## src/rtl/falu_issue_ctrl.sv

```systemverilog
`default_nettype none
// ============================================================================
// Module      : falu_issue_ctrl
// Description : Issue/sequencing controller for the fixed-latency float ALU
//               (FADD.S/FSUB.S). Starts FALU ops from EX, times the result,
//               presents it on the shared FP writeback port and raises
//               pipeline stalls for structural, RAW and WAW hazards against
//               the single pending FP destination.
// Ports       : clk, rst_n                 clock / async active-low reset
//               ex_valid, ex_falu_en,
//               ex_rd, ex_fp_wr, flush     EX-stage instruction info
//               id_fp_rs1_en, id_fp_rs2_en,
//               id_rs1, id_rs2             ID-stage FP source operands
//               wb_ready                   writeback port accepts result
//               falu_start                 FALU samples operands this cycle
//               falu_busy                  issued op not yet written back
//               wb_valid, wb_rd            pending result and its index
//               stall                      hold IF/ID/EX this cycle
// Revision    : 1.0 - initial release
// ============================================================================
module falu_issue_ctrl #(
    parameter int FALU_LAT = 3,
    parameter int RD_W     = 5
) (
    input  logic            clk,
    input  logic            rst_n,
    input  logic            ex_valid,
    input  logic            ex_falu_en,
    input  logic [RD_W-1:0] ex_rd,
    input  logic            ex_fp_wr,
    input  logic            flush,
    input  logic            id_fp_rs1_en,
    input  logic            id_fp_rs2_en,
    input  logic [RD_W-1:0] id_rs1,
    input  logic [RD_W-1:0] id_rs2,
    input  logic            wb_ready,
    output logic            falu_start,
    output logic            falu_busy,
    output logic            wb_valid,
    output logic [RD_W-1:0] wb_rd,
    output logic            stall
);

    // A latency of 1 needs no counting, but keep at least one counter bit.
    localparam int CNT_W = (FALU_LAT > 1) ? $clog2(FALU_LAT) : 1;
    localparam logic [CNT_W-1:0] C_CNT_LOAD = CNT_W'(FALU_LAT - 1);

    typedef enum logic [1:0] {
        ST_IDLE = 2'd0,
        ST_EXEC = 2'd1,
        ST_DONE = 2'd2
    } state_t;

    state_t            r_state;
    state_t            w_state_nxt;
    logic [CNT_W-1:0]  r_cnt;
    logic [CNT_W-1:0]  w_cnt_nxt;
    logic [RD_W-1:0]   r_pend_rd;
    logic [RD_W-1:0]   w_pend_rd_nxt;

    logic w_can_issue;
    logic w_falu_req;
    logic w_issue;
    logic w_busy;
    logic w_cmp_1;
    logic w_cmp_2;
    logic w_struct_stall;
    logic w_raw_stall;
    logic w_waw_stall;

    always_ff @(posedge clk or negedge rst_n) begin
        if (!rst_n) begin
            r_state   <= ST_IDLE;
            r_cnt     <= '0;
            r_pend_rd <= '0;
        end else begin
            r_state   <= w_state_nxt;
            r_cnt     <= w_cnt_nxt;
            r_pend_rd <= w_pend_rd_nxt;
        end
    end

    always_comb begin
        w_busy      = (r_state != ST_IDLE);
        w_can_issue = (r_state == ST_IDLE) | ((r_state == ST_DONE) & wb_ready);
        w_falu_req  = ex_valid & ex_falu_en & ~flush;
        // rst_n gating keeps falu_start low while reset is asserted, since
        // the state register alone would leave it open to EX inputs.
        w_issue     = w_falu_req & w_can_issue & rst_n;

        w_cmp_1        = w_busy & id_fp_rs1_en & (id_rs1 == r_pend_rd);
        w_cmp_2        = w_busy & id_fp_rs2_en & (id_rs2 == r_pend_rd);
        w_struct_stall = w_falu_req & ~w_can_issue;
        // No bypass: a reader still stalls on the writeback cycle itself.
        w_raw_stall    = w_cmp_1 | w_cmp_2;
        w_waw_stall    = w_busy & ex_valid & ex_fp_wr & (ex_rd == r_pend_rd);

        w_state_nxt   = r_state;
        w_cnt_nxt     = r_cnt;
        w_pend_rd_nxt = r_pend_rd;

        case (r_state)
            ST_IDLE: begin
                if (w_issue) begin
                    w_state_nxt   = ST_EXEC;
                    w_cnt_nxt     = C_CNT_LOAD;
                    w_pend_rd_nxt = ex_rd;
                end
            end
            ST_EXEC: begin
                if (r_cnt == '0) begin
                    w_state_nxt = ST_DONE;
                end else begin
                    w_cnt_nxt = r_cnt - CNT_W'(1);
                end
            end
            ST_DONE: begin
                if (w_issue) begin
                    // Back-to-back: old result retires while the new op starts.
                    w_state_nxt   = ST_EXEC;
                    w_cnt_nxt     = C_CNT_LOAD;
                    w_pend_rd_nxt = ex_rd;
                end else if (wb_ready) begin
                    w_state_nxt = ST_IDLE;
                end
            end
            default: begin
                w_state_nxt = ST_IDLE;
                w_cnt_nxt   = '0;
            end
        endcase

        falu_start = w_issue;
        falu_busy  = w_busy;
        wb_valid   = (r_state == ST_DONE);
        wb_rd      = (r_state == ST_DONE) ? r_pend_rd : '0;
        stall      = w_struct_stall | w_raw_stall | w_waw_stall;
    end

endmodule
`default_nettype wire

```

## config.mk

```make
export PLATFORM = ihp-sg13g2
export DESIGN_NAME = falu_issue_ctrl
export DESIGN_NICKNAME = d
export VERILOG_FILES = /design/src/rtl/falu_issue_ctrl.sv
export SDC_FILE = /design/constraint.sdc
export NUM_CORES = 1
export LEC_CHECK = 0
export BUFFER_PORTS_ARGS = -buffer_cell sg13g2_buf_2
export CAP_MARGIN = 20
export CORE_AREA = 35 35 98 101
export DETAILED_ROUTE_END_ITERATION = 8
export DIE_AREA = 0 0 133 136
export PLACE_DENSITY = 0.52
export SLEW_MARGIN = 20
export SYNTH_ARGS = -nofsm -noshare
export SYNTH_HDL_FRONTEND = slang
export SYNTH_SLANG_ARGS = --single-unit
```

## constraint.sdc

```tcl
create_clock -name clk -period 1.55 [get_ports clk]
set_input_delay 0 -clock clk [delete_from_list [all_inputs] [get_ports clk]]
set_output_delay 0 -clock clk [all_outputs]
set_load 0.05 [all_outputs]
```

## ihp-sg13g2_excerpts/config.mk

```make
# Excerpt of ihp-sg13g2/config.mk
# The design's config.mk overrides what is set with ?=.
export DONT_USE_CELLS += \
sg13g2_lgcp_1 \
sg13g2_sighold \
sg13g2_slgcp_1 \
sg13g2_dfrbp_2
export CORE_MARGIN ?= 17.5
export PLACE_DENSITY ?= 0.65
export MIN_ROUTING_LAYER    ?= Metal2
export MAX_ROUTING_LAYER    ?= Metal5
```

## ihp-sg13g2_excerpts/tech.lef

```lef
# Excerpt of ihp-sg13g2/lef/sg13g2_tech.lef
LAYER Metal2
  TYPE ROUTING ;
  DIRECTION VERTICAL ;
  PITCH 0.48 ;
  WIDTH 0.20 ;
END Metal2
LAYER Metal3
  TYPE ROUTING ;
  DIRECTION HORIZONTAL ;
  PITCH 0.42 ;
  WIDTH 0.20 ;
END Metal3
LAYER Metal4
  TYPE ROUTING ;
  DIRECTION VERTICAL ;
  PITCH 0.48 ;
  WIDTH 0.20 ;
END Metal4
LAYER Metal5
  TYPE ROUTING ;
  DIRECTION HORIZONTAL ;
  PITCH 0.42 ;
  WIDTH 0.20 ;
END Metal5
# Excerpt of ihp-sg13g2/lef/sg13g2_stdcell.lef
SITE CoreSite
  CLASS CORE ;
  SIZE 0.48 BY 3.78 ;
END CoreSite
```

## ihp-sg13g2_excerpts/setRC.tcl

```tcl
# Excerpt of ihp-sg13g2/setRC.tcl
# Resistance in kohm and capacitance in pF, per um of wire. Final timing uses extracted values instead.
set_layer_rc -layer Metal2 -resistance 2.53519E-03 -capacitance 1.69121E-04
set_layer_rc -layer Metal3 -resistance 1.54329E-03 -capacitance 1.82832E-04
set_layer_rc -layer Metal4 -resistance 6.31424E-04 -capacitance 1.66454E-04
set_layer_rc -layer Metal5 -resistance 6.84051E-04 -capacitance 8.57431E-05
set_wire_rc -signal -resistance 2.07259E-03 -capacitance 1.73072E-04
set_wire_rc -clock -resistance 2.48603E-03 -capacitance 1.44812E-04
```

## ihp-sg13g2_excerpts/cells.lib

```liberty
/* An excerpt, not the whole library; the values are those that the flow read. Cells: for some kinds
   of gate, the type with the most instances after synthesis (run 1). Some cells of the worst setup
   path after synthesis (run 1) are included. Delay tables are given for some arcs of that path, cut
   to the rows and columns near its slews and loads. Of an arc's conditions, only those that set its
   delay on the path are kept. Everything else is left out. */
/* ihp-sg13g2/lib/sg13g2_stdcell_typ_1p20V_25C.lib */
library (sg13g2_stdcell_typ_1p20V_25C) {
  delay_model : table_lookup;
  capacitive_load_unit (1,pf);
  leakage_power_unit : "1pW";
  time_unit : "1ns";
  voltage_unit : "1V";
  input_threshold_pct_fall : 50;
  input_threshold_pct_rise : 50;
  nom_temperature : 25;
  nom_voltage : 1.2;
  output_threshold_pct_fall : 50;
  output_threshold_pct_rise : 50;
  slew_lower_threshold_pct_fall : 20;
  slew_lower_threshold_pct_rise : 20;
  slew_upper_threshold_pct_fall : 80;
  slew_upper_threshold_pct_rise : 80;
  operating_conditions (sg13g2_stdcell_typ_1p20V_25C) {
    process : 1;
    temperature : 25;
    voltage : 1.2;
  }
  lu_table_template (TIMING_DELAY_7x7ds1) {
    variable_1 : input_net_transition;
    variable_2 : total_output_net_capacitance;
  }
  cell (sg13g2_and2_1) {
    area : 9.072;
    cell_leakage_power : 137.61;
    pin (X) {
      direction : "output";
      function : "(A*B)";
      max_capacitance : 0.3;
    }
    pin (A) {
      direction : "input";
      capacitance : 0.00254256;
    }
    pin (B) {
      direction : "input";
      capacitance : 0.00253612;
    }
  }
  cell (sg13g2_buf_2) {
    area : 9.072;
    pin (X) {
      direction : "output";
      function : "A";
      max_capacitance : 0.6;
      timing () {
        related_pin : "A";
        timing_sense : positive_unate;
        timing_type : combinational;
        cell_fall (TIMING_DELAY_7x7ds1) {
          index_1 ("0.0186, 0.0966");
          index_2 ("0.001, 0.0468, 0.078");
          values ( \
            "0.0610477, 0.122568, 0.157706", \
            "0.0973287, 0.160149, 0.195372" \
          );
        }
      }
    }
    pin (A) {
      direction : "input";
      capacitance : 0.00261926;
    }
  }
  cell (sg13g2_dfrbpq_1) {
    area : 48.9888;
    cell_leakage_power : 510.516;
    pin (Q) {
      direction : "output";
      function : "IQ";
      max_capacitance : 0.3;
      timing () {
        related_pin : "CLK";
        timing_sense : non_unate;
        timing_type : rising_edge;
        cell_fall (TIMING_DELAY_7x7ds1) {
          index_1 ("0.0186, 0.0966");
          index_2 ("0.001, 0.0234");
          values ( \
            "0.154285, 0.209118", \
            "0.191894, 0.246853" \
          );
        }
      }
    }
    pin (CLK) {
      direction : "input";
      capacitance : 0.00276968;
    }
    pin (D) {
      direction : "input";
      capacitance : 0.00141962;
    }
    pin (RESET_B) {
      direction : "input";
      capacitance : 0.00508666;
    }
    ff (IQ,IQN) {
      clear : "RESET_B'";
      clocked_on : "CLK";
      next_state : "D";
    }
  }
  cell (sg13g2_mux2_1) {
    area : 18.144;
    pin (X) {
      direction : "output";
      function : "(!S*A0)+(S*A1)";
      max_capacitance : 0.3;
      timing () {
        related_pin : "S";
        timing_sense : negative_unate;
        timing_type : combinational;
        when : "(A0 * !A1)";
        cell_fall (TIMING_DELAY_7x7ds1) {
          index_1 ("0.6408, 1.263");
          index_2 ("0.001, 0.0234");
          values ( \
            "0.268417, 0.334422", \
            "0.330238, 0.396961" \
          );
        }
      }
    }
    pin (A0) {
      direction : "input";
      capacitance : 0.00278055;
    }
    pin (A1) {
      direction : "input";
      capacitance : 0.00288461;
    }
    pin (S) {
      direction : "input";
      capacitance : 0.00505031;
    }
  }
  cell (sg13g2_nor4_2) {
    area : 21.7728;
    pin (Y) {
      direction : "output";
      function : "!(A+B+C+D)";
      max_capacitance : 0.6;
      timing () {
        related_pin : "A";
        timing_sense : negative_unate;
        timing_type : combinational;
        cell_rise (TIMING_DELAY_7x7ds1) {
          index_1 ("0.0186, 0.0966");
          index_2 ("0.0468, 0.078, 0.1296");
          values ( \
            "0.386114, 0.570494, 0.875226", \
            "0.41212, 0.597162, 0.9026" \
          );
        }
      }
    }
    pin (A) {
      direction : "input";
      capacitance : 0.00575888;
    }
    pin (B) {
      direction : "input";
      capacitance : 0.00571716;
    }
    pin (C) {
      direction : "input";
      capacitance : 0.00567206;
    }
    pin (D) {
      direction : "input";
      capacitance : 0.00553397;
    }
  }
  cell (sg13g2_xor2_1) {
    area : 14.5152;
    cell_leakage_power : 184.817;
    pin (X) {
      direction : "output";
      function : "(A^B)";
      max_capacitance : 0.3;
    }
    pin (A) {
      direction : "input";
      capacitance : 0.00574527;
    }
    pin (B) {
      direction : "input";
      capacitance : 0.00513561;
    }
  }
}
```

== Cells and area after synthesis (run 1), for the excerpt's cell types ==
Instances and area
  xor2_1: count 12, total area 174.2 um^2
  dfrbpq_1: count 9, total area 440.9 um^2
  and2_1: count 7, total area 63.5 um^2
  mux2_1: count 6, total area 108.9 um^2
  nor4_2: count 1, total area 21.8 um^2
  buf_2: count 1, total area 9.1 um^2
  types not in the excerpt (13): count 28, total area 275.8 um^2
  all cells: count 64, total area 1094.0 um^2

== Cell delays on the worst setup path before layout (run 1) ==
OpenSTA, ideal clock, no wires.
Start of the path
  kind: register to register
  launch clock arrival: 0.0000 ns
Arcs
  dfrbpq_1: pins CLK to Q, transitions rise to fall, slew at the input 0.0000 ns, load 0.0026 pF, cell delay 0.1492 ns
  buf_2: pins A to X, transitions fall to fall, slew at the input 0.0190 ns, load 0.0273 pF, cell delay 0.0966 ns
  nor4_2: pins A to Y, transitions fall to rise, slew at the input 0.0538 ns, load 0.0842 pF, cell delay 0.6193 ns
  mux2_1: pins S to X, transitions rise to fall, slew at the input 0.7458 ns, load 0.0014 pF, cell delay 0.2801 ns
At the end point
  arrival time: 1.1451 ns
  data required time: 1.4252 ns
  setup slack: 0.2800 ns

==> metrics.md, run 1 <==
| Metric | Value |
|---|---|
| FMAX | `between 800 and 900 MHz` |
| Num rows | `16` |
| Total GRT Usage | `0.02402` |
| Logic pwr share | `0.367` |
| Peak VDD IR | `0.004329 V` |
| Nets | `127` |
| Placed Area | `0.001390 mm^2` |
| RSZ-0062 raised after global routing | `false` |
| Antenna Nets Post-Route | `0` |
| Final worst-path cycle share | `0.7435` |
| Crit Path Max Fanout | `7` |
| Ys Warns | `1` |
| Status | `finished, final reports clean` |
| Leakage | `152.2 nW` |
| I/O Buffers | `32` |
| Tapcells | `0` |
| Crit path kind | `register to output port` |
| DR iter-0 viols | `18` |
| Core area | `0.003803 mm^2` |
| Yosys top cell by area | `dfrbpq_1` |
| Post-synthesis sequential area ratio | `0.4030` |
| Routed wl Metal4 | `0 um` |
| Seq pwr share | `0.540` |
| Final Hold Viols | `0` |
| Final setup vio count | `0` |
| Slew Limit Headroom | `0.8852` |
| Clk_skew | `roughly 11 ps` |
| Switching power | `around 0.33 mW` |
| Initial antenna violation count | `0` |
| Overall power | `around 0.99 mW` |
| Top sig layer | `Metal3` |
| First-pass GRT wire length | `~4400 um` |
| Clock buffer depth | `2` |
| Clock transition at path regs | `approximately 60 ps` |
| Number of fill cells in the layout | `263` |
| Hold WS | `37.95 ps` |
| Crit end category | `output port` |
| Die X | `roughly 130 um` |
| # IOs | `33` |
| Syn Area/Cell | `17.10 um^2` |
| Synth cell types | `19` |
| Maxcap violations | `0` |
| Setup ws final | `between 300 and 400 ps` |
| CP required | `1550 ps` |
| H-tree levels | `1` |
| Fin Setup TNS | `0 ps` |
| Clk pwr share | `0.093` |
| Critical Path Start Type | `register` |
| Die H | `approximately 140 um` |
| Area growth from synthesis to layout | `31.51%` |
| Effective utilization at floorplan | `0.2877` |
| Clock root buffer | `buf_2` |
| Fin crit period | `1152 ps` |
| TritonCTS clock tree | `done` |
| Final cell area excluding filler cells | `about 0.0014 mm^2` |
| Worst slew pin tran | `between 200 and 300 ps` |
| Max-slew violation count | `0` |
| Post-synthesis cell count | `64` |
| Max-fanout violation count | `0` |
| Clock latency on the worst-skew pair | `160 ps` |
| CTS Hold Bufs | `1` |
| Die area | `about 0.018 mm^2` |
| Syn Nets | `approximately 90` |
| Final wirelength | `3180 um` |
| Post_cts resized | `0` |
| Sink Count | `9` |
| Final Util | `0.3783` |
| Metal3 wire len | `roughly 1600 um` |
| Placed cell count | `97` |
| DR WL/cell | `31.18 um` |
| Final GP Congestion | `0.5212` |
| Grt total ovfl | `0` |
| Residual DRC | `0` |
| CP arrival | `approximately 1200 ps` |
| Final non-filler cell total | `102` |
| Vias/cell | `approximately 5.1` |
| Number of global-route vias before repair | `613` |
| #FFs+latches synth | `9` |
| CTS Buf Count | `3` |
| DRT Pass-1 Iters | `2` |
| Post-CTS setup buffer count | `0` |
| Pre-CTS WS | `~510 ps` |
| Metal2 Routed Length | `1612 um` |
| Ranking of synthesized cells by area | `dfrbpq_1, xor2_1, mux2_1` |
| Pwr dens | `around 700 mW/mm^2` |
| Pin count of the biggest net entering global routing | `9` |
| HP Class | `input port to register` |
| Share of Yosys cell area claimed by the top area cell type | `0.4030` |
| Sw Ratio | `0.3290` |
| Syn Std Cell Area | `0.001094 mm^2` |
| Antenna diodes | `0` |
| Internal power | `about 0.66 mW` |
| Vias post-DR | `525` |
| Fraction of layout cells with a size suffix above 1 | `0.3529` |
==> sequential cells by signal, indices dropped and copies added, names as in the netlist <==
signal / count
r_cnt: 2
r_pend_rd: 5
r_state: 2
==> synth_stat cells (all sizes together) <==
master / instances
a21oi: 3
a22oi: 1
and2: 7
and3: 1
buf: 1
dfrbpq: 9
inv: 2
mux2: 6
nand2b: 2
nand3: 1
nand3b: 2
nor2: 3
nor2b: 3
nor3: 1
nor4: 4
o21ai: 3
xnor2: 3
xor2: 12
==> critical path, cell delays in order, from the launching register on <==
cell	delay [ps]
dfrbpq_1	240
nor2b_1	290
a21oi_1	140
a21oi_1	90
a21oi_1	80
buf_2	150
==> power by group through the flow <==
stage	clock network [mW]	registers, mW	logic, mW
after detailed placement	0	0.542	0.365
after floorplan	0	0.508	0.288
after global routing	0.103	0.546	0.399
after CTS	0.0963	0.535	0.372
after global placement	0	0.538	0.368
final	0.0923	0.533	0.363
==> routing by layer <==
layer	global-route usage	up-vias
Metal4	0	0
Metal5	0	-
Metal3	0.04143	0
Metal1	-	302
Metal2	0.05629	223
==> cells by family (layout without fill, tap and decap cells) <==
logic type / Yosys count / after routing / synth area share
simple gates: 24 / 24 / 0.2206
xor+xnor: 15 / 15 / 0.1990
flops: 9 / 9 / 0.4030
compound gates: 7 / 7 / 0.05967
mux: 6 / 6 / 0.09951
buf+inv: 3 / 41 / 0.01824
==> cell type report <==
type,instances,area [um^2],area share
clock inverter,1,5.443,0.003783
sequential,9,440.9,0.3064
clock buffer,3,27.22,0.01892
multi-input combinational,52,633.2,0.4401
timing repair buffer,35,321.1,0.2232
inverter,2,10.89,0.007566
==> layout by cell type (no fill, tap or decap) <==
master	instances
nand3b_1	2
dlygate4sd3_1	1
inv_1	3
xnor2_1	3
nand3_1	1
a22oi_1	1
and2_1	7
nor3_1	1
buf_2	35
nand2b_1	2
and3_1	1
nor2b_1	3
nor4_2	1
nor4_1	3
dfrbpq_1	9
xor2_1	12
o21ai_1	3
mux2_1	6
nor2_1	3
a21oi_1	3
buf_1	2
==> path summary, 6_finish.rpt <==
check                                 from            to  slack (ps)  depth (start not counted)
worst max-delay path            r_state[1]         stall         400                          5
worst min-delay path              ex_rd[3]  r_pend_rd[3]          40                          2
worst max register to register  r_state[1]  r_pend_rd[2]         490                          4
worst min register to register    r_cnt[1]      r_cnt[0]         340                          2
max in group asynchronous            rst_n      r_cnt[1]         890                          3
min in group asynchronous            rst_n    r_state[1]         360                          2
No activity file was read; power rests on OpenSTA's default activity.
==> run 2: changes to the inputs <==
Clock period 1.55 ns to 1.1 ns, I/O delays scaled along.
==> run 2 against run 1 <==
Effect of this change:
- die area did not move
- sequential share of layout area fell by 0.39 points
- largest cell class unchanged
- clock skew fell by 7.6 ps
- design area rose by 3.8%
- via count rose by 7.2%
- sequential power rose by 42%
- final cell count rose by 2.9%
- combinational power rose by 52%
- worst setup slack got worse by 310 ps
- first-iteration DRC count did not move
- register-to-register slack got worse by 320 ps
- power rose by 45%
==> metrics.md, run 2 (synthesis results as in run 1) <==
| Metric | Value |
|---|---|
| H-tree levels | `1 (unchanged)` |
| Antenna Nets Post-Route | `0 (unchanged)` |
| Area growth from synthesis to layout | `36.48%` |
| Most common cell after layout, fill and taps aside | `buf_2` |
| Critical Path Start Type | `register` |
| Biggest register | `r_pend_rd` |
| Effective utilization at floorplan | `0.2877 (unchanged)` |
| Crit path kind | `register to output port` |
| Num rows | `16 (unchanged)` |
| Final wirelength | `3141 um (-1.2%)` |
| Tapcells | `0 (unchanged)` |
| Nets | `130 (+2.4%)` |
| Vias/cell | `5.362 (+4.2%)` |
| Vias post-DR | `563 (+7.2%)` |
| Clock root buffer | `buf_2` |
| Die H | `136 um (unchanged)` |
| Pin count of the biggest net entering global routing | `9 (unchanged)` |
| Sink Count | `9 (unchanged)` |
| CP arrival | `1020 ps (-130 ps)` |
| R2r setup slk | `170 ps (-320 ps)` |
| Overall power | `1.437 mW (+45%)` |
| HP Class | `input port to register` |
| Final Hold Viols | `0 (unchanged)` |
| FMAX | `slightly below 1000 MHz` |
| Crit end category | `output port` |
| Clock buffer depth | `2 (unchanged)` |
| Fin crit period | `~1000 ps` |
| DR iter-0 viols | `18 (unchanged)` |
| Clock latency on the worst-skew pair | `160 ps (about the same)` |
| Worst R2R Start | `r_state[1]` |
| I/O Buffers | `32 (unchanged)` |
| Setup crit start | `r_state[0]` |
| Biggest regs | `r_pend_rd x5, r_cnt x2, r_state x2` |
| Clk_skew | `3.584 ps (-7.566 ps)` |
| CTS Buf Count | `3 (unchanged)` |
| Max-fanout violation count | `0 (unchanged)` |
| Peak VDD IR | `0.002855 V (-34%)` |
| Slew Limit Headroom | `0.9069 (+0.02164)` |
| Maxcap violations | `0 (unchanged)` |
| # IOs | `33 (unchanged)` |
| Placed cell count | `100 (+3.1%)` |
| Number of global-route vias before repair | `623 (+1.6%)` |
| Final worst-path cycle share | `0.9237` |
| Final non-filler cell total | `105 (+2.9%)` |
| Final GP Congestion | `0.5492 (+5.4%)` |
| DR WL/cell | `29.91 um (-4.0%)` |
| Die X | `133 um (unchanged)` |
| Placed Area | `0.001419 mm^2 (+2.1%)` |
| Hpwl dp | `2695 um` |
| Clock transition at path regs | `60 ps (about the same)` |
| TritonCTS clock tree | `done` |
| Crit Path Max Fanout | `7 (unchanged)` |
| Leakage | `149.4 nW (-1.8%)` |
| Crit path capture | `wb_rd[3]` |
| Max-slew violation count | `0 (unchanged)` |
| Worst reg2reg endpoint | `r_cnt[1]` |
| DRT Pass-1 Iters | `4 (+2)` |
| CP required | `1100 ps (-450 ps)` |
| Commonest cells after routing, fill and taps aside | `buf_2, xor2_1, and2_1` |
| Antenna diodes | `0 (unchanged)` |
| First-pass GRT wire length | `4428 um (+0.50%)` |
| Residual DRC | `0 (unchanged)` |
| Initial antenna violation count | `0 (unchanged)` |
| Max reg flops | `5 (unchanged)` |
| Status | `finished, final reports clean` |
| Pwr dens | `962.4 mW/mm^2 (+40%)` |
| Die area | `0.01809 mm^2 (unchanged)` |
| Core area | `0.003803 mm^2 (unchanged)` |
| Final setup vio count | `0 (unchanged)` |
| Final cell area excluding filler cells | `0.001493 mm^2 (+3.8%)` |
| Worst slew pin tran | `233.5 ps (-54.26 ps)` |
| Fraction of layout cells with a size suffix above 1 | `0.4286 (+0.07563)` |
| R2R depth | `6 (+2)` |
| Grt total ovfl | `0 (unchanged)` |
| Total GRT Usage | `0.02347 (-0.0005535)` |
[run 2: what timing repair did]
action                     4_1_cts  5_1_grt
hold endpoints to repair         0        1
setup endpoints to repair        0        1
gates resized for setup          0        7
setup buffers                    0        0
hold buffers                     0        1
[run 2: routing by layer]
metal / vias up / GRT usage / wire length [um]
Metal5: - / 0 / 0
Metal4: 0 / 0 / 132
Metal3: 6 / 0.04241 / 1678
Metal1: 307 / - / -
Metal2: 250 / 0.05248 / 1330
[run 2: final cells by class]
| cell class | count | area [um^2] |
|---|---|---|
| Clock buffer | 3 | 27.22 |
| Clock inverter | 1 | 5.443 |
| Fill cell | 257 | 2310 |
| Inverter | 2 | 10.89 |
| Multi-Input combinational cell | 52 | 647.7 |
| Sequential cell | 9 | 451.8 |
| Timing Repair Buffer | 38 | 350.2 |
[run 2: where the power goes]
group	total [mW]	internal, mW	switching (mW)
clock	0.132	0.0570	0.0752
sequential	0.755	0.637	0.118
combinational	0.550	0.274	0.276
[run 2: metrics by stage]
stage / utilization / setup TNS, ps / setup WS, ps / hold slack, ps
floorplan: - / -1034 / -154.0 / 97.01
finish: 0.3927 / 0 / 83.91 / 34.26
global route: 0.3927 / -5.457 / -5.457 / 31.32
detailed placement: 0.3731 / 0 / 190.9 / 172.4
global placement: 0.3731 / 0 / 182.6 / 174.3
CTS: 0.3817 / 0 / 11.74 / 3.879
[run 2: how the worst min path moves through the flow]
| stage | from | endpoint | slack [ps] | cells past startpoint |
|---|---|---|---|---|
| finish | ex_rd[2] | r_pend_rd[2] | 30 | 2 |
| detailed placement | rst_n | r_state[1] | 170 | 1 |
| floorplan | rst_n | r_cnt[0] | 100 | 0 |
| global placement | rst_n | r_state[1] | 170 | 1 |
| global route | ex_rd[3] | r_pend_rd[3] | 30 | 2 |
| CTS | rst_n | r_state[1] | 4 | 1 |
[run 2: worst max-delay path: stages, from the launching register on]
cell	delay, ps
dfrbpq_1	190
buf_1	140
nor2b_1	100
buf_1	160
and2_1	120
buf_2	140
==> run 3: changes to the inputs <==
Settings changed: SETUP_SLACK_MARGIN set to 0.5, SLEW_MARGIN 20 to not set.
==> run 3 against run 2 <==
Effect of this change:
- sequential power increased by 0.7%
- fmax up 3.5%
- critical path type unchanged
- clock power shrank 6%
- final cell count up 13%
- core utilization increased by 12 points
- critical path depth unchanged
- design area up 30%
- sequential share of layout area shrank 6.8 points
- worst setup slack better by 34 ps
- non-clock buffer count grew 14
==> metrics.md, run 3 (synthesis results as in run 1) <==
| Metric | Value |
|---|---|
| Status | `finished, final reports clean` |
| Clock transition at path regs | `50 ps (about the same)` |
| Initial antenna violation count | `0 (unchanged)` |
| Worst slew pin tran | `220.1 ps (-13.40 ps)` |
| Grt total ovfl | `0 (unchanged)` |
| Die area | `0.01809 mm^2 (unchanged)` |
| Antenna diodes | `0 (unchanged)` |
| Critical Path Start Type | `register` |
| Core area | `0.003803 mm^2 (unchanged)` |
| FMAX | `1018 MHz (+3.5%)` |
| Num rows | `16 (unchanged)` |
| Commonest cells after routing, fill and taps aside | `buf_2, buf_8, xor2_1` |
| Slew Limit Headroom | `0.9122 (+0.005346)` |
| Internal power | `1.213 mW (+25%)` |
| Antenna Nets Post-Route | `0 (unchanged)` |
| Vias/cell | `5.311 (-0.95%)` |
| CP arrival | `980 ps (-40 ps)` |
| Metal3 wire len | `1684 um (+0.36%)` |
| Number of fill cells in the layout | `228 (-11%)` |
| Biggest regs | `r_pend_rd x5, r_cnt x2, r_state x2` |
| Fraction of layout cells with a size suffix above 1 | `0.5126 (+0.08403)` |
| DR WL/cell | `28.27 um (-5.5%)` |
| Effective utilization at floorplan | `0.2877 (unchanged)` |
| H-tree levels | `1 (unchanged)` |
| Die X | `133 um (unchanged)` |
| Multi-input gate area | `687.7 um^2 (+6.2%)` |
| Final GP Congestion | `0.5197 (-5.4%)` |
| Total GRT Usage | `0.02369 (+0.0002214)` |
| DRT Pass-1 Iters | `3 (-1)` |
| Tapcells | `0 (unchanged)` |
| Area growth from synthesis to layout | `76.78%` |
| Number of global-route vias before repair | `628 (+0.80%)` |
| Maxcap violations | `0 (unchanged)` |
| Die H | `136 um (unchanged)` |
| Pin count of the biggest net entering global routing | `9 (unchanged)` |
| First-pass GRT wire length | `4514 um (+1.9%)` |
| TritonCTS clock tree | `done` |
| Final setup vio count | `0 (unchanged)` |
| Max-fanout violation count | `0 (unchanged)` |
| Clock buffer depth | `2 (unchanged)` |
| Crit end category | `output port` |
| Metal2 Routed Length | `1650 um (+24%)` |
| CP required | `1100 ps (about the same)` |
| HP Class | `input port to asynchronous set/reset pin` |
| Final Util | `0.5086 (+0.1159)` |
| Final wirelength | `3364 um (+7.1%)` |
| Routed wl Metal4 | `29 um (-78%)` |
| Clk_skew | `1.283 ps (-2.301 ps)` |
| Seq pwr share | `0.432 (-0.093)` |
| Logic pwr share | `0.497 (+0.115)` |
| Max-slew violation count | `0 (unchanged)` |
| Crit path kind | `register to output port` |
| Sink Count | `9 (unchanged)` |
| Hpwl dp | `2672 um (-0.85%)` |
| Sw Ratio | `0.3105 (-0.01571)` |
| I/O Buffers | `32 (unchanged)` |
| Crit Path Max Fanout | `5 (-2)` |
| RSZ-0062 raised after global routing | `true` |
| Nets | `144 (+11%)` |
| Clk pwr share | `0.071 (-0.021)` |
| Overall power | `1.759 mW (+22%)` |
| # IOs | `33 (unchanged)` |
| Fin crit period | `981.9 ps (-34.22 ps)` |
| Peak VDD IR | `0.005546 V (+94%)` |
| Leakage | `135.8 nW (-9.1%)` |
| Biggest register | `r_pend_rd` |
| Final worst-path cycle share | `0.8926 (-0.03111)` |
| Clock root buffer | `buf_2` |
| Final Hold Viols | `0 (unchanged)` |
| Pwr dens | `909.5 mW/mm^2 (-5.5%)` |
| Most common cell after layout, fill and taps aside | `buf_2` |
| Max reg flops | `5 (unchanged)` |
| DR iter-0 viols | `10 (-8)` |
| Residual DRC | `0 (unchanged)` |
| Vias post-DR | `632 (+12%)` |
| Switching power | `0.5461 mW (+17%)` |
| Clock latency on the worst-skew pair | `150 ps (about the same)` |
| Area taken by flip-flops and latches | `453.6 um^2 (+0.40%)` |
| CTS Buf Count | `3 (unchanged)` |
## run 3: metrics by stage
stage                     worst slack [ps]  hold WS (ps)  setup TNS, ps  cells  area [um^2]
after floorplan                     -154.0         97.01          -1034     64         1114
after global placement               145.8         172.3              0    100         1419
after detailed placement             166.8         176.3              0    100         1419
after CTS                            116.3         14.06              0    111         1684
after global routing                 45.45         1.633              0    119         1934
final                                118.1         15.08              0    119         1934
## run 3: power groups by stage
stage / Sequential (mW) / Combinational (mW) / Clock (mW)
floorplan: 0.721 / 0.425 / 0
global placement: 0.751 / 0.540 / 0
detailed placement: 0.750 / 0.535 / 0
CTS: 0.761 / 0.704 / 0.126
global route: 0.773 / 0.927 / 0.142
finish: 0.760 / 0.875 / 0.124
## run 3: routing by layer
metal / part of all wire / vias up / GRT usage
Metal5: 0 / - / 0
Metal4: 0.0086 / 0 / 0
Metal3: 0.50 / 4 / 0.04202
Metal2: 0.49 / 293 / 0.05401
Metal1: - / 335 / -
## run 3: critical path: stages, from the launching register on
cell and delay [ps]:
dfrbpq_2 220, xor2_1 130, nor4_2 160, a22oi_1 120
a21oi_2 90, buf_8 100
## run 3: area by class of cell
type / count / share of cell area
timing repair buffer: 52 / 0.3865
clock buffer: 3 / 0.01407
clock inverter: 1 / 0.002814
inverter: 2 / 0.006567
sequential: 9 / 0.2345
multi-input combinational: 52 / 0.3555
## run 3: worst paths after layout
path | from | end | slack [ps] | cells after the start
worst max-delay path | r_pend_rd[4] | stall | 120 | 5
worst max register to register | r_state[1] | r_pend_rd[2] | 160 | 5
min in group clk | ex_rd[3] | r_pend_rd[3] | 50 | 2
worst min-delay path | rst_n | r_state[1] | 20 | 1
max in group asynchronous | rst_n | r_pend_rd[0] | 800 | 2
worst min register to register | r_cnt[1] | r_cnt[0] | 350 | 2
## run 3: repair_timing
item / in CTS / in global routing
gates resized for setup: 31 / 20
hold buffers: 0 / 0
endpoints found under the hold margin: 0 / 0
pin swaps: 2 / 3
setup endpoints to repair: 18 / 18
setup buffers: 7 / 8
